File: src/rtl/mem_arbiter.sv
//------------------------------------------------------------------------------
// Module      : mem_arbiter
// Description : Round-robin arbiter/sequencer sharing one cached-memory port
//               between instruction fetch and load/store, with watchdog abort.
// Revision    : 1.0 - initial release
//------------------------------------------------------------------------------
`default_nettype none

module mem_arbiter #(
    parameter int ramWidth     = 8,
    parameter int addrSize     = 8,
    parameter int timeoutWidth = 8
) (
    input  logic                clk,
    input  logic                clrN,

    input  logic                fetchReq,
    input  logic [addrSize-1:0] fetchAddr,
    output logic                fetchAck,
    output logic [ramWidth-1:0] fetchData,

    input  logic                dataReq,
    input  logic                dataWe,
    input  logic                dataIndirect,
    input  logic [addrSize-1:0] dataAddr,
    input  logic [ramWidth-1:0] dataWData,
    output logic                dataAck,
    output logic [ramWidth-1:0] dataRData,

    output logic [1:0]          memCntrl,
    output logic [addrSize-1:0] memAddr,
    output logic [ramWidth-1:0] memDataIn,
    output logic                memIsIndirect,
    input  logic [ramWidth-1:0] memDataOut,
    input  logic                memDataReady,

    output logic                busy,
    output logic                timeoutErr
);

    typedef enum logic [1:0] {
        S_IDLE    = 2'd0,
        S_WAIT    = 2'd1,
        S_RELEASE = 2'd2
    } state_t;

    localparam logic [1:0] c_CMD_IDLE  = 2'b00;
    localparam logic [1:0] c_CMD_READ  = 2'b01;
    localparam logic [1:0] c_CMD_WRITE = 2'b10;

    // The current WAIT cycle is included in the count, so the abort fires at
    // the end of WAIT cycle number 2^timeoutWidth-1.
    localparam logic [timeoutWidth-1:0] c_WD_ONES = '1;
    localparam logic [timeoutWidth-1:0] c_WD_LAST = c_WD_ONES - timeoutWidth'(1);

    state_t                  r_state;
    state_t                  w_nextState;
    logic                    r_lastGrantData;
    logic [timeoutWidth-1:0] r_wdCount;

    logic w_anyReq;
    logic w_pickData;
    logic w_grant;
    logic w_done;
    logic w_abort;

    assign w_anyReq   = fetchReq | dataReq;
    // Data wins only when fetch is absent or fetch was the last one served.
    assign w_pickData = dataReq & (~fetchReq | ~r_lastGrantData);
    assign w_grant    = (r_state == S_IDLE) & w_anyReq;
    assign w_done     = (r_state == S_WAIT) & memDataReady;
    assign w_abort    = (r_state == S_WAIT) & ~memDataReady & (r_wdCount == c_WD_LAST);

    always_ff @(posedge clk or negedge clrN) begin
        if (!clrN) begin
            r_state <= S_IDLE;
        end else begin
            r_state <= w_nextState;
        end
    end

    always_comb begin
        w_nextState = r_state;
        case (r_state)
            S_IDLE:    if (w_anyReq) w_nextState = S_WAIT;
            S_WAIT:    if (w_done || w_abort) w_nextState = S_RELEASE;
            S_RELEASE: w_nextState = S_IDLE;
            default:   w_nextState = S_IDLE;
        endcase
    end

    always_ff @(posedge clk or negedge clrN) begin
        if (!clrN) begin
            r_lastGrantData <= 1'b1;
            r_wdCount       <= '0;
            memCntrl        <= c_CMD_IDLE;
            memAddr         <= '0;
            memDataIn       <= '0;
            memIsIndirect   <= 1'b0;
            fetchAck        <= 1'b0;
            dataAck         <= 1'b0;
            fetchData       <= '0;
            dataRData       <= '0;
            busy            <= 1'b0;
            timeoutErr      <= 1'b0;
        end else begin
            fetchAck <= 1'b0;
            dataAck  <= 1'b0;
            busy     <= (w_nextState != S_IDLE);

            if (w_grant) begin
                r_lastGrantData <= w_pickData;
                r_wdCount       <= '0;
                memAddr         <= w_pickData ? dataAddr : fetchAddr;
                memDataIn       <= w_pickData ? dataWData : '0;
                memIsIndirect   <= w_pickData & dataIndirect;
                memCntrl        <= (w_pickData && dataWe) ? c_CMD_WRITE : c_CMD_READ;
            end

            if (r_state == S_WAIT) begin
                r_wdCount <= r_wdCount + timeoutWidth'(1);
                if (w_done || w_abort) begin
                    memCntrl <= c_CMD_IDLE;
                    fetchAck <= ~r_lastGrantData;
                    dataAck  <= r_lastGrantData;
                end
                if (w_abort) begin
                    timeoutErr <= 1'b1;
                end
                // Only completed reads refresh the granted port's read data.
                if (w_done && (memCntrl == c_CMD_READ)) begin
                    if (r_lastGrantData) begin
                        dataRData <= memDataOut;
                    end else begin
                        fetchData <= memDataOut;
                    end
                end
            end
        end
    end

endmodule

`default_nettype wire

File: config.mk
export PLATFORM = ihp-sg13g2
export DESIGN_NAME = mem_arbiter
export DESIGN_NICKNAME = d
export VERILOG_FILES = /design/src/rtl/mem_arbiter.sv
export SDC_FILE = /design/constraint.sdc
export NUM_CORES = 1
export LEC_CHECK = 0
export BUFFER_PORTS_ARGS = -buffer_cell sg13g2_buf_2
export CAP_MARGIN = 15
export CORE_MARGIN = 35
export CORE_UTILIZATION = 51
export DETAILED_ROUTE_END_ITERATION = 7
export HOLD_SLACK_MARGIN = 0.06
export PLACE_DENSITY = 0.82
export SETUP_SLACK_MARGIN = 0.05
export SLEW_MARGIN = 20
export SYNTH_ARGS = -nofsm -noshare
export SYNTH_HDL_FRONTEND = slang
export SYNTH_SLANG_ARGS = --single-unit
File: constraint.sdc
create_clock -name clk -period 1.2 [get_ports clk]
set_input_delay 0.06 -clock clk [delete_from_list [all_inputs] [get_ports clk]]
set_output_delay 0.06 -clock clk [all_outputs]
set_load 0.02 [all_outputs]
File: ihp-sg13g2_excerpts/config.mk
# Some lines of ihp-sg13g2/config.mk
# The design's config.mk overrides what is set with ?=.
export DONT_USE_CELLS += \
sg13g2_lgcp_1 \
sg13g2_sighold \
sg13g2_slgcp_1 \
sg13g2_dfrbp_2
export IO_PLACER_V ?= Metal2
export IO_PLACER_H ?= Metal3
export CORE_MARGIN ?= 17.5
export PLACE_DENSITY ?= 0.65
export MIN_ROUTING_LAYER    ?= Metal2
export MAX_ROUTING_LAYER    ?= Metal5
File: ihp-sg13g2_excerpts/tech.lef
# Some lines of ihp-sg13g2/lef/sg13g2_tech.lef
LAYER Metal2
  TYPE ROUTING ;
  DIRECTION VERTICAL ;
  PITCH 0.48 ;
  WIDTH 0.20 ;
END Metal2
LAYER Metal3
  TYPE ROUTING ;
  DIRECTION HORIZONTAL ;
  PITCH 0.42 ;
  WIDTH 0.20 ;
END Metal3
LAYER Metal4
  TYPE ROUTING ;
  DIRECTION VERTICAL ;
  PITCH 0.48 ;
  WIDTH 0.20 ;
END Metal4
LAYER Metal5
  TYPE ROUTING ;
  DIRECTION HORIZONTAL ;
  PITCH 0.42 ;
  WIDTH 0.20 ;
END Metal5
# Some lines of ihp-sg13g2/lef/sg13g2_stdcell.lef
SITE CoreSite
  CLASS CORE ;
  SIZE 0.48 BY 3.78 ;
END CoreSite
File: ihp-sg13g2_excerpts/setRC.tcl
# Some lines of ihp-sg13g2/setRC.tcl
# kohm/um and pF/um, for estimates until the routed wires are extracted.
set_layer_rc -layer Metal2 -resistance 2.53519E-03 -capacitance 1.69121E-04
set_layer_rc -layer Metal3 -resistance 1.54329E-03 -capacitance 1.82832E-04
set_layer_rc -layer Metal4 -resistance 6.31424E-04 -capacitance 1.66454E-04
set_layer_rc -layer Metal5 -resistance 6.84051E-04 -capacitance 8.57431E-05
set_wire_rc -signal -resistance 2.07259E-03 -capacitance 1.73072E-04
set_wire_rc -clock -resistance 2.48603E-03 -capacitance 1.44812E-04
File: ihp-sg13g2_excerpts/cells.lib
/* Parts of the Liberty data used for synthesis and timing (excerpt, values as in the source).
   Cells: for some kinds of gate, the type with the most total area after synthesis of run 1. Some
   cells of the worst setup path after layout of run 1 are included. Delay tables are given for some
   arcs of that path. Other cells, attributes and tables are omitted. */
/* ihp-sg13g2/lib/sg13g2_stdcell_typ_1p20V_25C.lib */
library (sg13g2_stdcell_typ_1p20V_25C) {
  delay_model : table_lookup;
  capacitive_load_unit (1,pf);
  leakage_power_unit : "1pW";
  time_unit : "1ns";
  voltage_unit : "1V";
  nom_temperature : 25;
  nom_voltage : 1.2;
  operating_conditions (sg13g2_stdcell_typ_1p20V_25C) {
    process : 1;
    temperature : 25;
    voltage : 1.2;
  }
  lu_table_template (TIMING_DELAY_7x7ds1) {
    variable_1 : input_net_transition;
    variable_2 : total_output_net_capacitance;
  }
  cell (sg13g2_a21oi_1) {
    area : 9.072;
    pin (Y) {
      direction : "output";
      function : "!((A1*A2)+B1)";
      max_capacitance : 0.3;
      timing () {
        related_pin : "A2";
        timing_sense : negative_unate;
        timing_type : combinational;
        cell_rise (TIMING_DELAY_7x7ds1) {
          index_1 ("0.0186, 0.0966, 0.174, 0.3294, 0.6408, 1.263, 2.5074");
          index_2 ("0.001, 0.0234, 0.039, 0.0648, 0.108, 0.18, 0.3");
          values ( \
            "0.0549455, 0.186451, 0.276798, 0.42621, 0.675843, 1.09195, 1.7847", \
            "0.0831245, 0.219637, 0.310125, 0.459486, 0.709508, 1.12567, 1.81979", \
            "0.100136, 0.247476, 0.338835, 0.488364, 0.738427, 1.15533, 1.84734", \
            "0.12236, 0.296557, 0.393826, 0.546295, 0.796906, 1.21322, 1.90683", \
            "0.149599, 0.375366, 0.487611, 0.654506, 0.914106, 1.33362, 2.02739", \
            "0.180584, 0.486707, 0.627909, 0.826543, 1.11728, 1.56075, 2.26428", \
            "0.221985, 0.635455, 0.826465, 1.08257, 1.43728, 1.94731, 2.70578" \
          );
        }
      }
    }
    pin (A1) {
      direction : "input";
      capacitance : 0.00301392;
    }
    pin (A2) {
      direction : "input";
      capacitance : 0.00304949;
    }
    pin (B1) {
      direction : "input";
      capacitance : 0.00287829;
    }
  }
  cell (sg13g2_and2_1) {
    area : 9.072;
    pin (X) {
      direction : "output";
      function : "(A*B)";
      max_capacitance : 0.3;
      timing () {
        related_pin : "B";
        timing_sense : positive_unate;
        timing_type : combinational;
        cell_rise (TIMING_DELAY_7x7ds1) {
          index_1 ("0.0186, 0.0966, 0.174, 0.3294, 0.6408, 1.263, 2.5074");
          index_2 ("0.001, 0.0234, 0.039, 0.0648, 0.108, 0.18, 0.3");
          values ( \
            "0.0708644, 0.139707, 0.183297, 0.254913, 0.374553, 0.573992, 0.906072", \
            "0.101782, 0.171414, 0.21506, 0.286705, 0.406499, 0.60576, 0.938076", \
            "0.12286, 0.19369, 0.237393, 0.309169, 0.428788, 0.628273, 0.960245", \
            "0.153264, 0.226618, 0.270243, 0.341977, 0.461873, 0.661303, 0.993491", \
            "0.194895, 0.275986, 0.319144, 0.390797, 0.510158, 0.709518, 1.04161", \
            "0.249501, 0.343695, 0.388548, 0.460117, 0.57928, 0.778562, 1.11102", \
            "0.321032, 0.436225, 0.485923, 0.559083, 0.679413, 0.879465, 1.2122" \
          );
        }
      }
    }
    pin (A) {
      direction : "input";
      capacitance : 0.00254256;
    }
    pin (B) {
      direction : "input";
      capacitance : 0.00253612;
    }
  }
  cell (sg13g2_dfrbpq_1) {
    area : 48.9888;
    cell_leakage_power : 510.516;
    pin (Q) {
      direction : "output";
      function : "IQ";
      max_capacitance : 0.3;
    }
    pin (CLK) {
      direction : "input";
      capacitance : 0.00276968;
    }
    pin (D) {
      direction : "input";
      capacitance : 0.00141962;
    }
    pin (RESET_B) {
      direction : "input";
      capacitance : 0.00508666;
    }
    ff (IQ,IQN) {
      clear : "RESET_B'";
      clocked_on : "CLK";
      next_state : "D";
    }
  }
  cell (sg13g2_mux2_1) {
    area : 18.144;
    cell_leakage_power : 246.339;
    pin (X) {
      direction : "output";
      function : "(!S*A0)+(S*A1)";
      max_capacitance : 0.3;
    }
    pin (A0) {
      direction : "input";
      capacitance : 0.00278055;
    }
    pin (A1) {
      direction : "input";
      capacitance : 0.00288461;
    }
    pin (S) {
      direction : "input";
      capacitance : 0.00505031;
    }
  }
  cell (sg13g2_o21ai_1) {
    area : 9.072;
    cell_leakage_power : 126.64;
    pin (Y) {
      direction : "output";
      function : "!((A1+A2)*B1)";
      max_capacitance : 0.3;
    }
    pin (A1) {
      direction : "input";
      capacitance : 0.00337155;
    }
    pin (A2) {
      direction : "input";
      capacitance : 0.0033406;
    }
    pin (B1) {
      direction : "input";
      capacitance : 0.00320963;
    }
  }
  cell (sg13g2_or4_1) {
    area : 14.5152;
    pin (X) {
      direction : "output";
      function : "(A+B+C+D)";
      max_capacitance : 0.3;
      timing () {
        related_pin : "C";
        timing_sense : positive_unate;
        timing_type : combinational;
        cell_fall (TIMING_DELAY_7x7ds1) {
          index_1 ("0.0186, 0.0966, 0.174, 0.3294, 0.6408, 1.263, 2.5074");
          index_2 ("0.001, 0.0234, 0.039, 0.0648, 0.108, 0.18, 0.3");
          values ( \
            "0.166238, 0.252877, 0.294672, 0.356589, 0.454799, 0.615515, 0.882243", \
            "0.191865, 0.279143, 0.320768, 0.382448, 0.481033, 0.642073, 0.908289", \
            "0.213231, 0.301363, 0.343039, 0.405562, 0.50387, 0.664672, 0.931329", \
            "0.247228, 0.338341, 0.380683, 0.443769, 0.542969, 0.704174, 0.971078", \
            "0.297217, 0.393971, 0.437515, 0.501449, 0.600507, 0.762731, 1.03029", \
            "0.365647, 0.474943, 0.520786, 0.586176, 0.686071, 0.84759, 1.11574", \
            "0.463388, 0.592386, 0.643482, 0.712625, 0.816076, 0.978397, 1.24595" \
          );
        }
      }
    }
    pin (A) {
      direction : "input";
      capacitance : 0.00258785;
    }
    pin (B) {
      direction : "input";
      capacitance : 0.00249715;
    }
    pin (C) {
      direction : "input";
      capacitance : 0.00246439;
    }
    pin (D) {
      direction : "input";
      capacitance : 0.00238229;
    }
  }
}
Word-level counts from Yosys, hierarchy flattened:

Index checks and enable logic that the tools add are counted.

* input port bits: 39
* logic and storage cells: 52
* register bits: 50
* output and inout port bits: 39

* add/sub/neg operators: 1
* bitwise logic cells: 11
* reduce and logical (&&, ||, !) cells: 9
* equality and inequality tests: 3
* mux-type cells: 15

Operator list (number)
* two-way mux 8 bit: 4
* two-way mux 2 bit: 6
* adder 8 x 1 -> 8 bit (second input constant): 1
* == test 8 bit (second input constant): 1
* AND 1 bit: 6
* AND reduction 3 bit: 2
* == test 2 x 1 -> 1 bit (second input constant): 2
* two-way mux 1 bit: 4
* one-hot mux 2 bit (2 select lines): 1
* nonzero test 2 bit: 2
* inverter 1 bit: 3
* logical AND 1 bit: 2
* zero test 2 bit: 1
* OR 1 bit: 2
* AND reduction 2 bit: 1
* logical OR 1 bit: 1

Logic depth before layout (Yosys ltp):

Gate-level depths: netlist of run 1.

* depth in word-level cells: 8
* gate-level depth with buffers: 5
* gate-level depth less buffers: 4

Least setup slack after synthesis of run 1:

OpenSTA, ideal clock, no wires.

* kind: register to register
* from: register r_state[1]
* to: register dataRData[0]
* required time: 1078 ps
* library setup time: 122 ps
* clock period less this slack: 1048 ps
* cell stages (with the launch flop): 5
* path buffers: 1
* arrival: 926 ps
* setup slack: 152 ps
* cells stage by stage: dfrbpq_1 nand2b_2 buf_8 nor4_2 mux2_1

* cells in the longest elaborated chain, start to end: 4

RTL lines
* start: declaration: RTL line 56 `state_t r_state;`
* start signal: assignment: RTL line 78 `r_state <= w_nextState;`
* == test 2 x 1 -> 1 bit (*): RTL line 71, 120
* AND 1 bit: RTL line 71 `assign w_done = (r_state == S_WAIT) & memDataReady;`
* logical AND 1 bit: RTL line 131 `if (w_done && (memCntrl == c_CMD_READ)) begin`
* AND reduction 3 bit (no line) (*)
* end signal: assignment: RTL line 133 `dataRData <= memDataOut;`
* end: declaration: RTL line 28 `output logic [ramWidth-1:0] dataRData,`

Mark *: on every way between the ends. The rest lies on a longest branch, timed or not.
A chain may end at the register's enable or synchronous reset.

Worst setup path after layout of run 1:

* from: register r_wdCount[4]
* to: register dataAck

* cells in the longest elaborated chain, start to end: 5

RTL lines
* start: declaration: RTL line 59 `logic [timeoutWidth-1:0] r_wdCount;`
* start signal: assignment: RTL line 121 `r_wdCount <= r_wdCount + timeoutWidth'(1);`
* == test 8 bit: RTL line 72 `assign w_abort = (r_state == S_WAIT) & ~memDataReady & (r_wdCount == c_WD_LAST);`
* AND 1 bit: RTL line 72
* logical OR 1 bit: RTL line 122 `if (w_done || w_abort) begin`
* two-way mux 1 bit: RTL line 122
* two-way mux 1 bit: RTL line 120 `if (r_state == S_WAIT) begin`
* end signal: assignment: RTL line 125 `dataAck <= r_lastGrantData;`
* end: declaration: RTL line 27 `output logic dataAck,`

No other way between the ends.

Cells and area after synthesis of run 1, for the excerpt's cell types:

Cells by type
* dfrbpq_1: number 50, area 2449.4 µm²
* mux2_1: number 32, area 580.6 µm²
* o21ai_1: number 19, area 172.4 µm²
* a21oi_1: number 9, area 81.6 µm²
* and2_1: number 3, area 27.2 µm²
* or4_1: number 1, area 14.5 µm²
* types not in the excerpt (19): number 67, area 584.2 µm²
* all cells: number 181, area 3910.0 µm²

Cell delays on the worst setup path of the routed design of run 1:

Extracted parasitics: loads include the wires, and delays are computed at the effective capacitance, not at the whole load.

* kind: register to register
* launch clock arrival: 0.2296 ns

Arcs
* dfrbpq_1: timing arc CLK to Q, edges rise to rise, wire delay to the input 0.0000 ns, slew at the input 0.0486 ns, load 0.0228 pF, cell delay 0.2344 ns
* nand3_1: timing arc A to Y, edges rise to fall, wire delay to the input 0.0002 ns, slew at the input 0.0992 ns, load 0.0116 pF, cell delay 0.1402 ns
* or4_1: timing arc C to X, edges fall to fall, wire delay to the input 0.0001 ns, slew at the input 0.1237 ns, load 0.0079 pF, cell delay 0.2262 ns
* a21oi_1: timing arc A2 to Y, edges fall to rise, wire delay to the input 0.0001 ns, slew at the input 0.0561 ns, load 0.0200 pF, cell delay 0.1820 ns
* and2_1: timing arc B to X, edges rise to rise, wire delay to the input 0.0001 ns, slew at the input 0.1941 ns, load 0.0038 pF, cell delay 0.1358 ns

* arrival: 1.1486 ns
* required time: 1.3159 ns
* setup slack: 0.1673 ns

==> results by group, run 1 <==
Synth
  – Synthesized area per cell: 21.6 sq um
  – Top post-synthesis cells by area: dfrbpq_1 63%, mux2_1 15%, o21ai_1 4.4%
  – Post-synthesis simple-gate area fraction: 11.4%
  – Synth Instances: 181
  – Largest family of logic cells by synthesized area: multiplexers
  – Top-count cell post-synth: dfrbpq_1
  – Area fraction in compound gates after synthesis: 6.82%
  – Synthesized area: 0.00391 sq mm
  – Post-Syn Nets: 220
  – Cell taking the most area after synthesis: dfrbpq_1
  – Post-synth top flop: dfrbpq_1
  – Post-synthesis mux area share: 14.8%
  – Yosys cell types: 25
  – Yosys reg bits: 50
  – Synthesis warning total: 1
  – Sequential area share after synthesis: 62.6%
  – List of most frequent post-synthesis cells: 50 x dfrbpq_1, 32 x mux2_1, 19 x nand2_1, 19 x o21ai_1, 14 x inv_1
  – Post-synthesis xor/xnor area fraction: 0.742%
  – Post-synth top area share: 62.6%

Clocking
  – # H-tree levels: 3
  – Sink Count: 50
  – Root Buffer: buf_4
  – Clock Path Buffers: 2
  – Clock slew seen by the registers of the worst setup and hold paths: 0.05 ns
  – Post-CTS setup buffer count: 0
  – Num CTS Buffers: 9
  – Clk Latency, worst-skew pair: 0.23 ns
  – CTS tree: built

Placed design
  – RePlAce Congestion: 0.577
  – IO Port Bufs: 77
  – Pre-CTS setup slack: 0.168 ns
  – Placed wire-length estimate: 6990 microns

Worst setup path
  – WP buf/inv: 0
  – CP Launch Type: flop
  – Worst-path cell chain: nand3_1, or4_1, a21oi_1, and2_1
  – Reg2Reg Depth: 4
  – Crit-path max cell delay: 0.23 ns
  – Slowest CP cell: dfrbpq_1
  – Worst EP arrival: 1.15 ns
  – Worst path required time: 1.32 ns
  – Crit-path leading delay family: simple AND/OR/NAND/NOR gates
  – R2R setup slack: 0.17 ns
  – CP endpoint kind: flop
  – Capture point of the worst reg-to-reg path: dataAck
  – Crit Path Class: reg -> reg
  – Worst r2r src: r_wdCount[4]
  – Critical Path Fanout Max: 6

Global route
  – Pin count of the biggest net entering global routing: 9
  – Vias in the first global route: 1831
  – Antenna violations before repair: 0
  – Grt ovf: 0
  – All-Layer GR Usage: 4.92%
  – First-pass GRT wire length: 13000 microns

Timing
  – Endpoints failing setup: 0
  – Max-fanout violation count: 0
  – PnR worst setup slack: 0.167 ns
  – Final Cycle Share: 86.1%
  – Slew HR: 89.9%
  – Worst slew pin tran: 0.254 ns
  – Min Tclk post-route: 1.03 ns
  – Final setup TNS: 0 ns
  – Clock Skew: 0.00649 ns
  – Final Hold Fails: 0
  – Fmax: 968 MHz
  – Final slew viol count: 0
  – RSZ-0062 raised after global routing: false

Min path
  – Worst Hold Depth: 3
  – Hold Crit Start: fetchAddr[6]
  – Hold Path End: memAddr[6]
  – Worst Hold Class: in -> reg

Die
  – N_taps: 0
  – Die X-Extent: 158 microns
  – Placeable core area: 0.00726 sq mm
  – Die height: 158 microns
  – Number of core rows: 22
  – I/O Pins: 78
  – Full die area: 0.0248 sq mm
  – Initial Utilization: 53.8%

Status
  – Outcome: finished, final reports clean

Drt
  – Routed length on Metal3: 4520 microns
  – Vias: 1697
  – DRT Pass-1 Iters: 4
  – DRC: 0
  – Post-route ant nets: 0
  – Iteration-0 DRC Markers: 90
  – WL Metal4: 53 microns
  – Metal2 Routed Length: 4530 microns
  – Total Wirelength: 9100 microns
  – DR vias/cell: 5.55
  – Post-DR wirelength/cell: 29.7 microns

Pwr
  – Seq pwr share: 58.6%
  – Switching part of the total: 27.5%
  – Pwr Density: 1160 mW/mm^2
  – Switching pwr: 1650 uW
  – LEAKAGE: 0.170 uW
  – Internal power: 4350 uW
  – Maximum vdd drop: 5.44 mV
  – Combinational share of power: 30.6%
  – Clock group share of total power: 10.8%

Cells and area
  – Ant. Diodes: 0
  – Area grow syn2layout: 32.6%
  – Share of cells above drive strength 1: 31.0%
  – Fin nets: 341

Flow run
  – Max-Cap Viols: 0
## repair_timing
action | in CTS | in global routing
resized for setup | 0 | 1
setup endpoints to repair | 0 | 1
hold endpoints to repair | 27 | 3
hold buffers | 19 | 1
## sequential cells by signal, summed over array words and instances, names as in the netlist
register / flops
memDataIn: 8
memAddr: 8
dataAck: 1
r_wdCount: 8
memCntrl: 2
fetchAck: 1
r_lastGrantData: 1
timeoutErr: 1
busy: 1
dataRData: 8
memIsIndirect: 1
fetchData: 8
r_state: 2
## per-layer routing
metal | GRT usage, % | part of all wire, % | up-vias
Metal1 | - | - | 908
Metal3 | 8.92 | 50 | 14
Metal5 | 0 | 0 | -
Metal4 | 0 | 0.58 | 0
Metal2 | 10.9 | 50 | 775
## worst reg2reg max path, delay by kind of cell, from the launching register on
kind / cells / stage delay [ns]
AOI/OAI and AO/OA: 1 / 0.18
DFF: 1 / 0.23
and+or+nand+nor: 3 / 0.51
## cell type report
class | count | area [sq um]
sequential | 50 | 2450
clock inverter | 6 | 32.7
clock buffer | 9 | 131
fill | 314 | 2080
timing repair buffer | 116 | 1170
inverter | 14 | 76.2
multi-input combinational | 111 | 1320
## through the flow
step	power (uW)	utilization (%)	instance area, sq um	hold WS [ns]	cells
CTS	6020	71.1	5170	0.0627	305
floorplan	4540	-	3910	0.157	181
global route	6290	71.4	5180	0.0940	306
detailed placement	5340	64.6	4690	0.235	271
finish	5990	71.4	5180	0.108	306
global placement	5290	64.6	4690	0.235	271
## logic make-up (layout without fill, tap and decap cells)
kind of cell	count (synthesis)	in the layout
flip-flops	50	50
multiplexers	32	32
XOR/XNOR	2	2
AO/OA/AOI/OAI	29	29
AND/OR/NAND/NOR	48	48
buffers and inverters	20	145
## power by group through the flow
stage	sequential (uW)	clock [uW]	combinational, uW
6_report	3510	646	1830
2_1_floorplan	3820	0	729
5_1_grt	3560	719	2000
4_1_cts	3510	664	1850
3_5_place_dp	3530	0	1810
3_3_place_gp	3520	0	1770
## cell usage in the layout (no fill, tap or decap), drive strengths merged
master       synthesis  routed
nor2b                1       1
nand3                4       4
inv                 14      20
and2                 3       3
nor3                 2       2
a21o                 1       1
nor2                 6       6
nand2b               2       2
dlygate4sd3          0      20
mux2                32      32
and4                 2       2
dfrbpq              50      50
nand3b               1       1
nor4                 3       3
xor2                 2       2
buf                  6     105
nand4                1       1
or2                  3       3
nand2               19      19
or4                  1       1
o21ai               19      19
a21oi                9       9
## worst max-delay path by stage
stage | to | slack [ns] | cells after the start | startpoint
after detailed placement | memDataIn[4] | 0.17 | 6 | r_state[0]
after CTS | memDataIn[4] | 0.15 | 6 | r_state[0]
after floorplan | dataRData[0] | 0.15 | 4 | r_state[1]
final | dataAck | 0.17 | 4 | r_wdCount[4]
after global routing | dataAck | 0.07 | 4 | r_wdCount[4]
after global placement | memDataIn[2] | 0.22 | 6 | r_state[0]
No activity file was read; power rests on OpenSTA's default activity.
==> run 2: changes to the inputs <==
--- a/config.mk
+++ b/config.mk
@@ -8,9 +8,11 @@
 export BUFFER_PORTS_ARGS = -buffer_cell sg13g2_buf_2
 export CAP_MARGIN = 15
+export CELL_PAD_IN_SITES_DETAIL_PLACEMENT = 1
+export CELL_PAD_IN_SITES_GLOBAL_PLACEMENT = 1
 export CORE_MARGIN = 35
-export CORE_UTILIZATION = 51
+export CORE_UTILIZATION = 41
 export DETAILED_ROUTE_END_ITERATION = 7
 export HOLD_SLACK_MARGIN = 0.06
-export PLACE_DENSITY = 0.82
+export PLACE_DENSITY_LB_ADDON = 0.1
 export SETUP_SLACK_MARGIN = 0.05
 export SLEW_MARGIN = 20
==> constraint.sdc (replaced) <==
create_clock -name clk -period 1.2 [get_ports clk]
set_input_delay 0.3 -clock clk [delete_from_list [all_inputs] [get_ports clk]]
set_output_delay 0.3 -clock clk [all_outputs]
set_load 0.02 [all_outputs]
==> results by group, run 2 (same netlist as run 1, synthesis figures left out) <==
Status
  – Outcome: finished, final reports clean (unchanged)

Clocking
  – Post-CTS setup buffer count: 0 (unchanged)
  – Clock Path Buffers: 2 (unchanged)
  – Num CTS Buffers: 9 (unchanged)
  – Root Buffer: buf_4 (unchanged)
  – Clk Latency, worst-skew pair: 0.23 ns (about the same)
  – CTS tree: built (unchanged)
  – Cts hold-fix bufs: 0 (was 19)
  – # H-tree levels: 3 (unchanged)
  – Clock slew seen by the registers of the worst setup and hold paths: 0.05 ns (about the same)
  – Sink Count: 50 (unchanged)
  – Post-CTS Resized: 0 (unchanged)

Die
  – Die height: 168 microns (was 158 microns)
  – I/O Pins: 78 (unchanged)
  – N_taps: 0 (unchanged)
  – Die X-Extent: 168 microns (was 158 microns)
  – Number of core rows: 25 (was 22)
  – Full die area: 0.0281 sq mm (was 0.0248 sq mm)
  – Initial Utilization: 42.5% (was 53.8%)
  – Placeable core area: 0.00921 sq mm (was 0.00726 sq mm)

Worst setup path
  – Critical Path Fanout Max: 8 (was 6)
  – Capture point of the worst reg-to-reg path: memDataIn[5] (was dataAck)
  – CP endpoint kind: flop (unchanged)
  – R2R setup slack: 0.19 ns (was 0.17 ns)
  – CP Launch Type: flop (unchanged)
  – Crit Path Class: reg -> reg (unchanged)
  – Worst path required time: 1.32 ns (about the same)
  – Worst EP arrival: 1.12 ns (was 1.15 ns)
  – Worst r2r src: r_state[0] (was r_wdCount[4])
  – Reg2Reg Depth: 6 (was 4)

Global route
  – All-Layer GR Usage: 4.37% (was 4.92%)
  – Vias in the first global route: 1773 (was 1831)
  – Pin count of the biggest net entering global routing: 9 (unchanged)
  – First-pass GRT wire length: 13300 microns (was 13000 microns)
  – Antenna violations before repair: 0 (unchanged)
  – Grt ovf: 0 (unchanged)

Timing
  – Worst hold margin: 0.235 ns (was 0.108 ns)
  – Endpoints failing setup: 0 (unchanged)
  – Min Tclk post-route: 1.01 ns (was 1.03 ns)
  – Final setup TNS: 0 ns (unchanged)
  – Fmax: 994 MHz (was 968 MHz)
  – Final Hold Fails: 0 (unchanged)
  – Max-fanout violation count: 0 (unchanged)
  – Final Cycle Share: 83.8% (was 86.1%)
  – Final slew viol count: 0 (unchanged)
  – RSZ-0062 raised after global routing: false (unchanged)
  – Worst slew pin tran: 0.202 ns (was 0.254 ns)
  – Slew HR: 92.0% (was 89.9%)
  – Clock Skew: 0.00527 ns (was 0.00649 ns)

Drt
  – Post-DR wirelength/cell: 31.3 microns (was 29.7 microns)
  – Total Wirelength: 9100 microns (about the same)
  – Vias: 1576 (was 1697)
  – DRC: 0 (unchanged)
  – Post-route ant nets: 0 (unchanged)
  – DRT Pass-1 Iters: 4 (unchanged)
  – Routed length on Metal3: 4400 microns (was 4520 microns)
  – Metal2 Routed Length: 4690 microns (was 4530 microns)
  – WL Metal4: 7 microns (was 53 microns)
  – Iteration-0 DRC Markers: 27 (was 90)
  – DR vias/cell: 5.42 (was 5.55)

Cells and area
  – Area grow syn2layout: 25.8% (was 32.6%)
  – Ant. Diodes: 0 (unchanged)
  – Share of cells above drive strength 1: 33.7% (was 31.0%)
  – Leading cell type in the layout, fill and taps excluded: buf_2 (unchanged)
  – Fillers: 593 (was 314)
  – Commonest cells after routing, fill and taps aside: 84 x buf_2, 50 x dfrbpq_1, 32 x mux2_1 (was 83 x buf_2, 50 x dfrbpq_1, 32 x mux2_1)
  – Fin nets: 326 (was 341)

Placed design
  – IO Port Bufs: 77 (unchanged)
  – RePlAce Congestion: 0.537 (was 0.577)
  – Placed wire-length estimate: 7640 microns (was 6990 microns)

Pwr
  – LEAKAGE: 0.274 uW (was 0.170 uW)
  – Maximum vdd drop: 10.9 mV (was 5.44 mV)
  – Pwr Density: 1210 mW/mm^2 (was 1160 mW/mm^2)
  – Design Power: 5960 uW (was 5990 uW)

Min path
  – Worst Hold Class: in -> reg (unchanged)
  – Worst Hold Depth: 3 (unchanged)
  – Hold Path End: memDataIn[3] (was memAddr[6])
  – Hold Crit Start: dataWData[3] (was fetchAddr[6])

Flow run
  – Max-Cap Viols: 0 (unchanged)
==> run 2: cell count changes in the layout (fill, tap and decap cells not counted) <==
cell / previous run / this run
buf_2: 83 / 84
buf_8: 0 / 1
a21oi_1: 9 / 8
a21oi_2: 0 / 1
buf_1: 13 / 16
dlygate4sd3_1: 20 / 0
==> run 2: worst max-delay path by stage <==
stage	to	startpoint	cells past startpoint	slack [ns]
final	memDataIn[5]	r_state[0]	6	0.19
after global routing	memDataIn[5]	r_state[0]	6	0.08
after CTS	fetchAck	r_wdCount[4]	4	0.14
after detailed placement	memDataIn[5]	dataReq	7	0.06
after global placement	memAddr[7]	fetchReq	6	0.12
after floorplan	memAddr[0]	fetchReq	5	0.12
==> run 2: worst max-delay path, cell delays in order (launching register included) <==
cell	delay, ns
dfrbpq_1	0.20
nor2_1	0.16
nand2_1	0.14
buf_1	0.15
buf_2	0.13
nand2_1	0.06
o21ai_1	0.05
==> run 2: stage by stage <==
step / util [%] / worst slack (ns) / cell area, sq um / std cells
4_1_cts: 53.3 / 0.138 / 4910 / 291
3_5_place_dp: 51.6 / 0.0642 / 4750 / 276
6_report: 53.4 / 0.194 / 4920 / 291
5_1_grt: 53.4 / 0.0766 / 4920 / 291
3_3_place_gp: 51.6 / 0.122 / 4750 / 276
2_1_floorplan: - / 0.116 / 3910 / 181
==> run 2: report_power, final <==
group	switching (uW)	internal (uW)
Clock	364	291
Combinational	992	809
Sequential	277	3230
Total	1630	4330
==> run 2: final cells by class <==
class,count,area (sq um),area share [%]
clock inverters,6,32.7,0.664
flip-flops and latches,50,2450,49.8
multi-input cells,111,1330,27.0
clock buffers,9,131,2.66
inverters,14,76.2,1.55
repair buffers,101,902,18.3
==> run 2: metal layers <==
metal / track usage, % / share of wire, % / vias up
Metal1: - / - / 878
Metal2: 10.1 / 52 / 694
Metal3: 7.59 / 48 / 4
Metal4: 0 / 0.077 / 0
Metal5: 0 / 0 / -
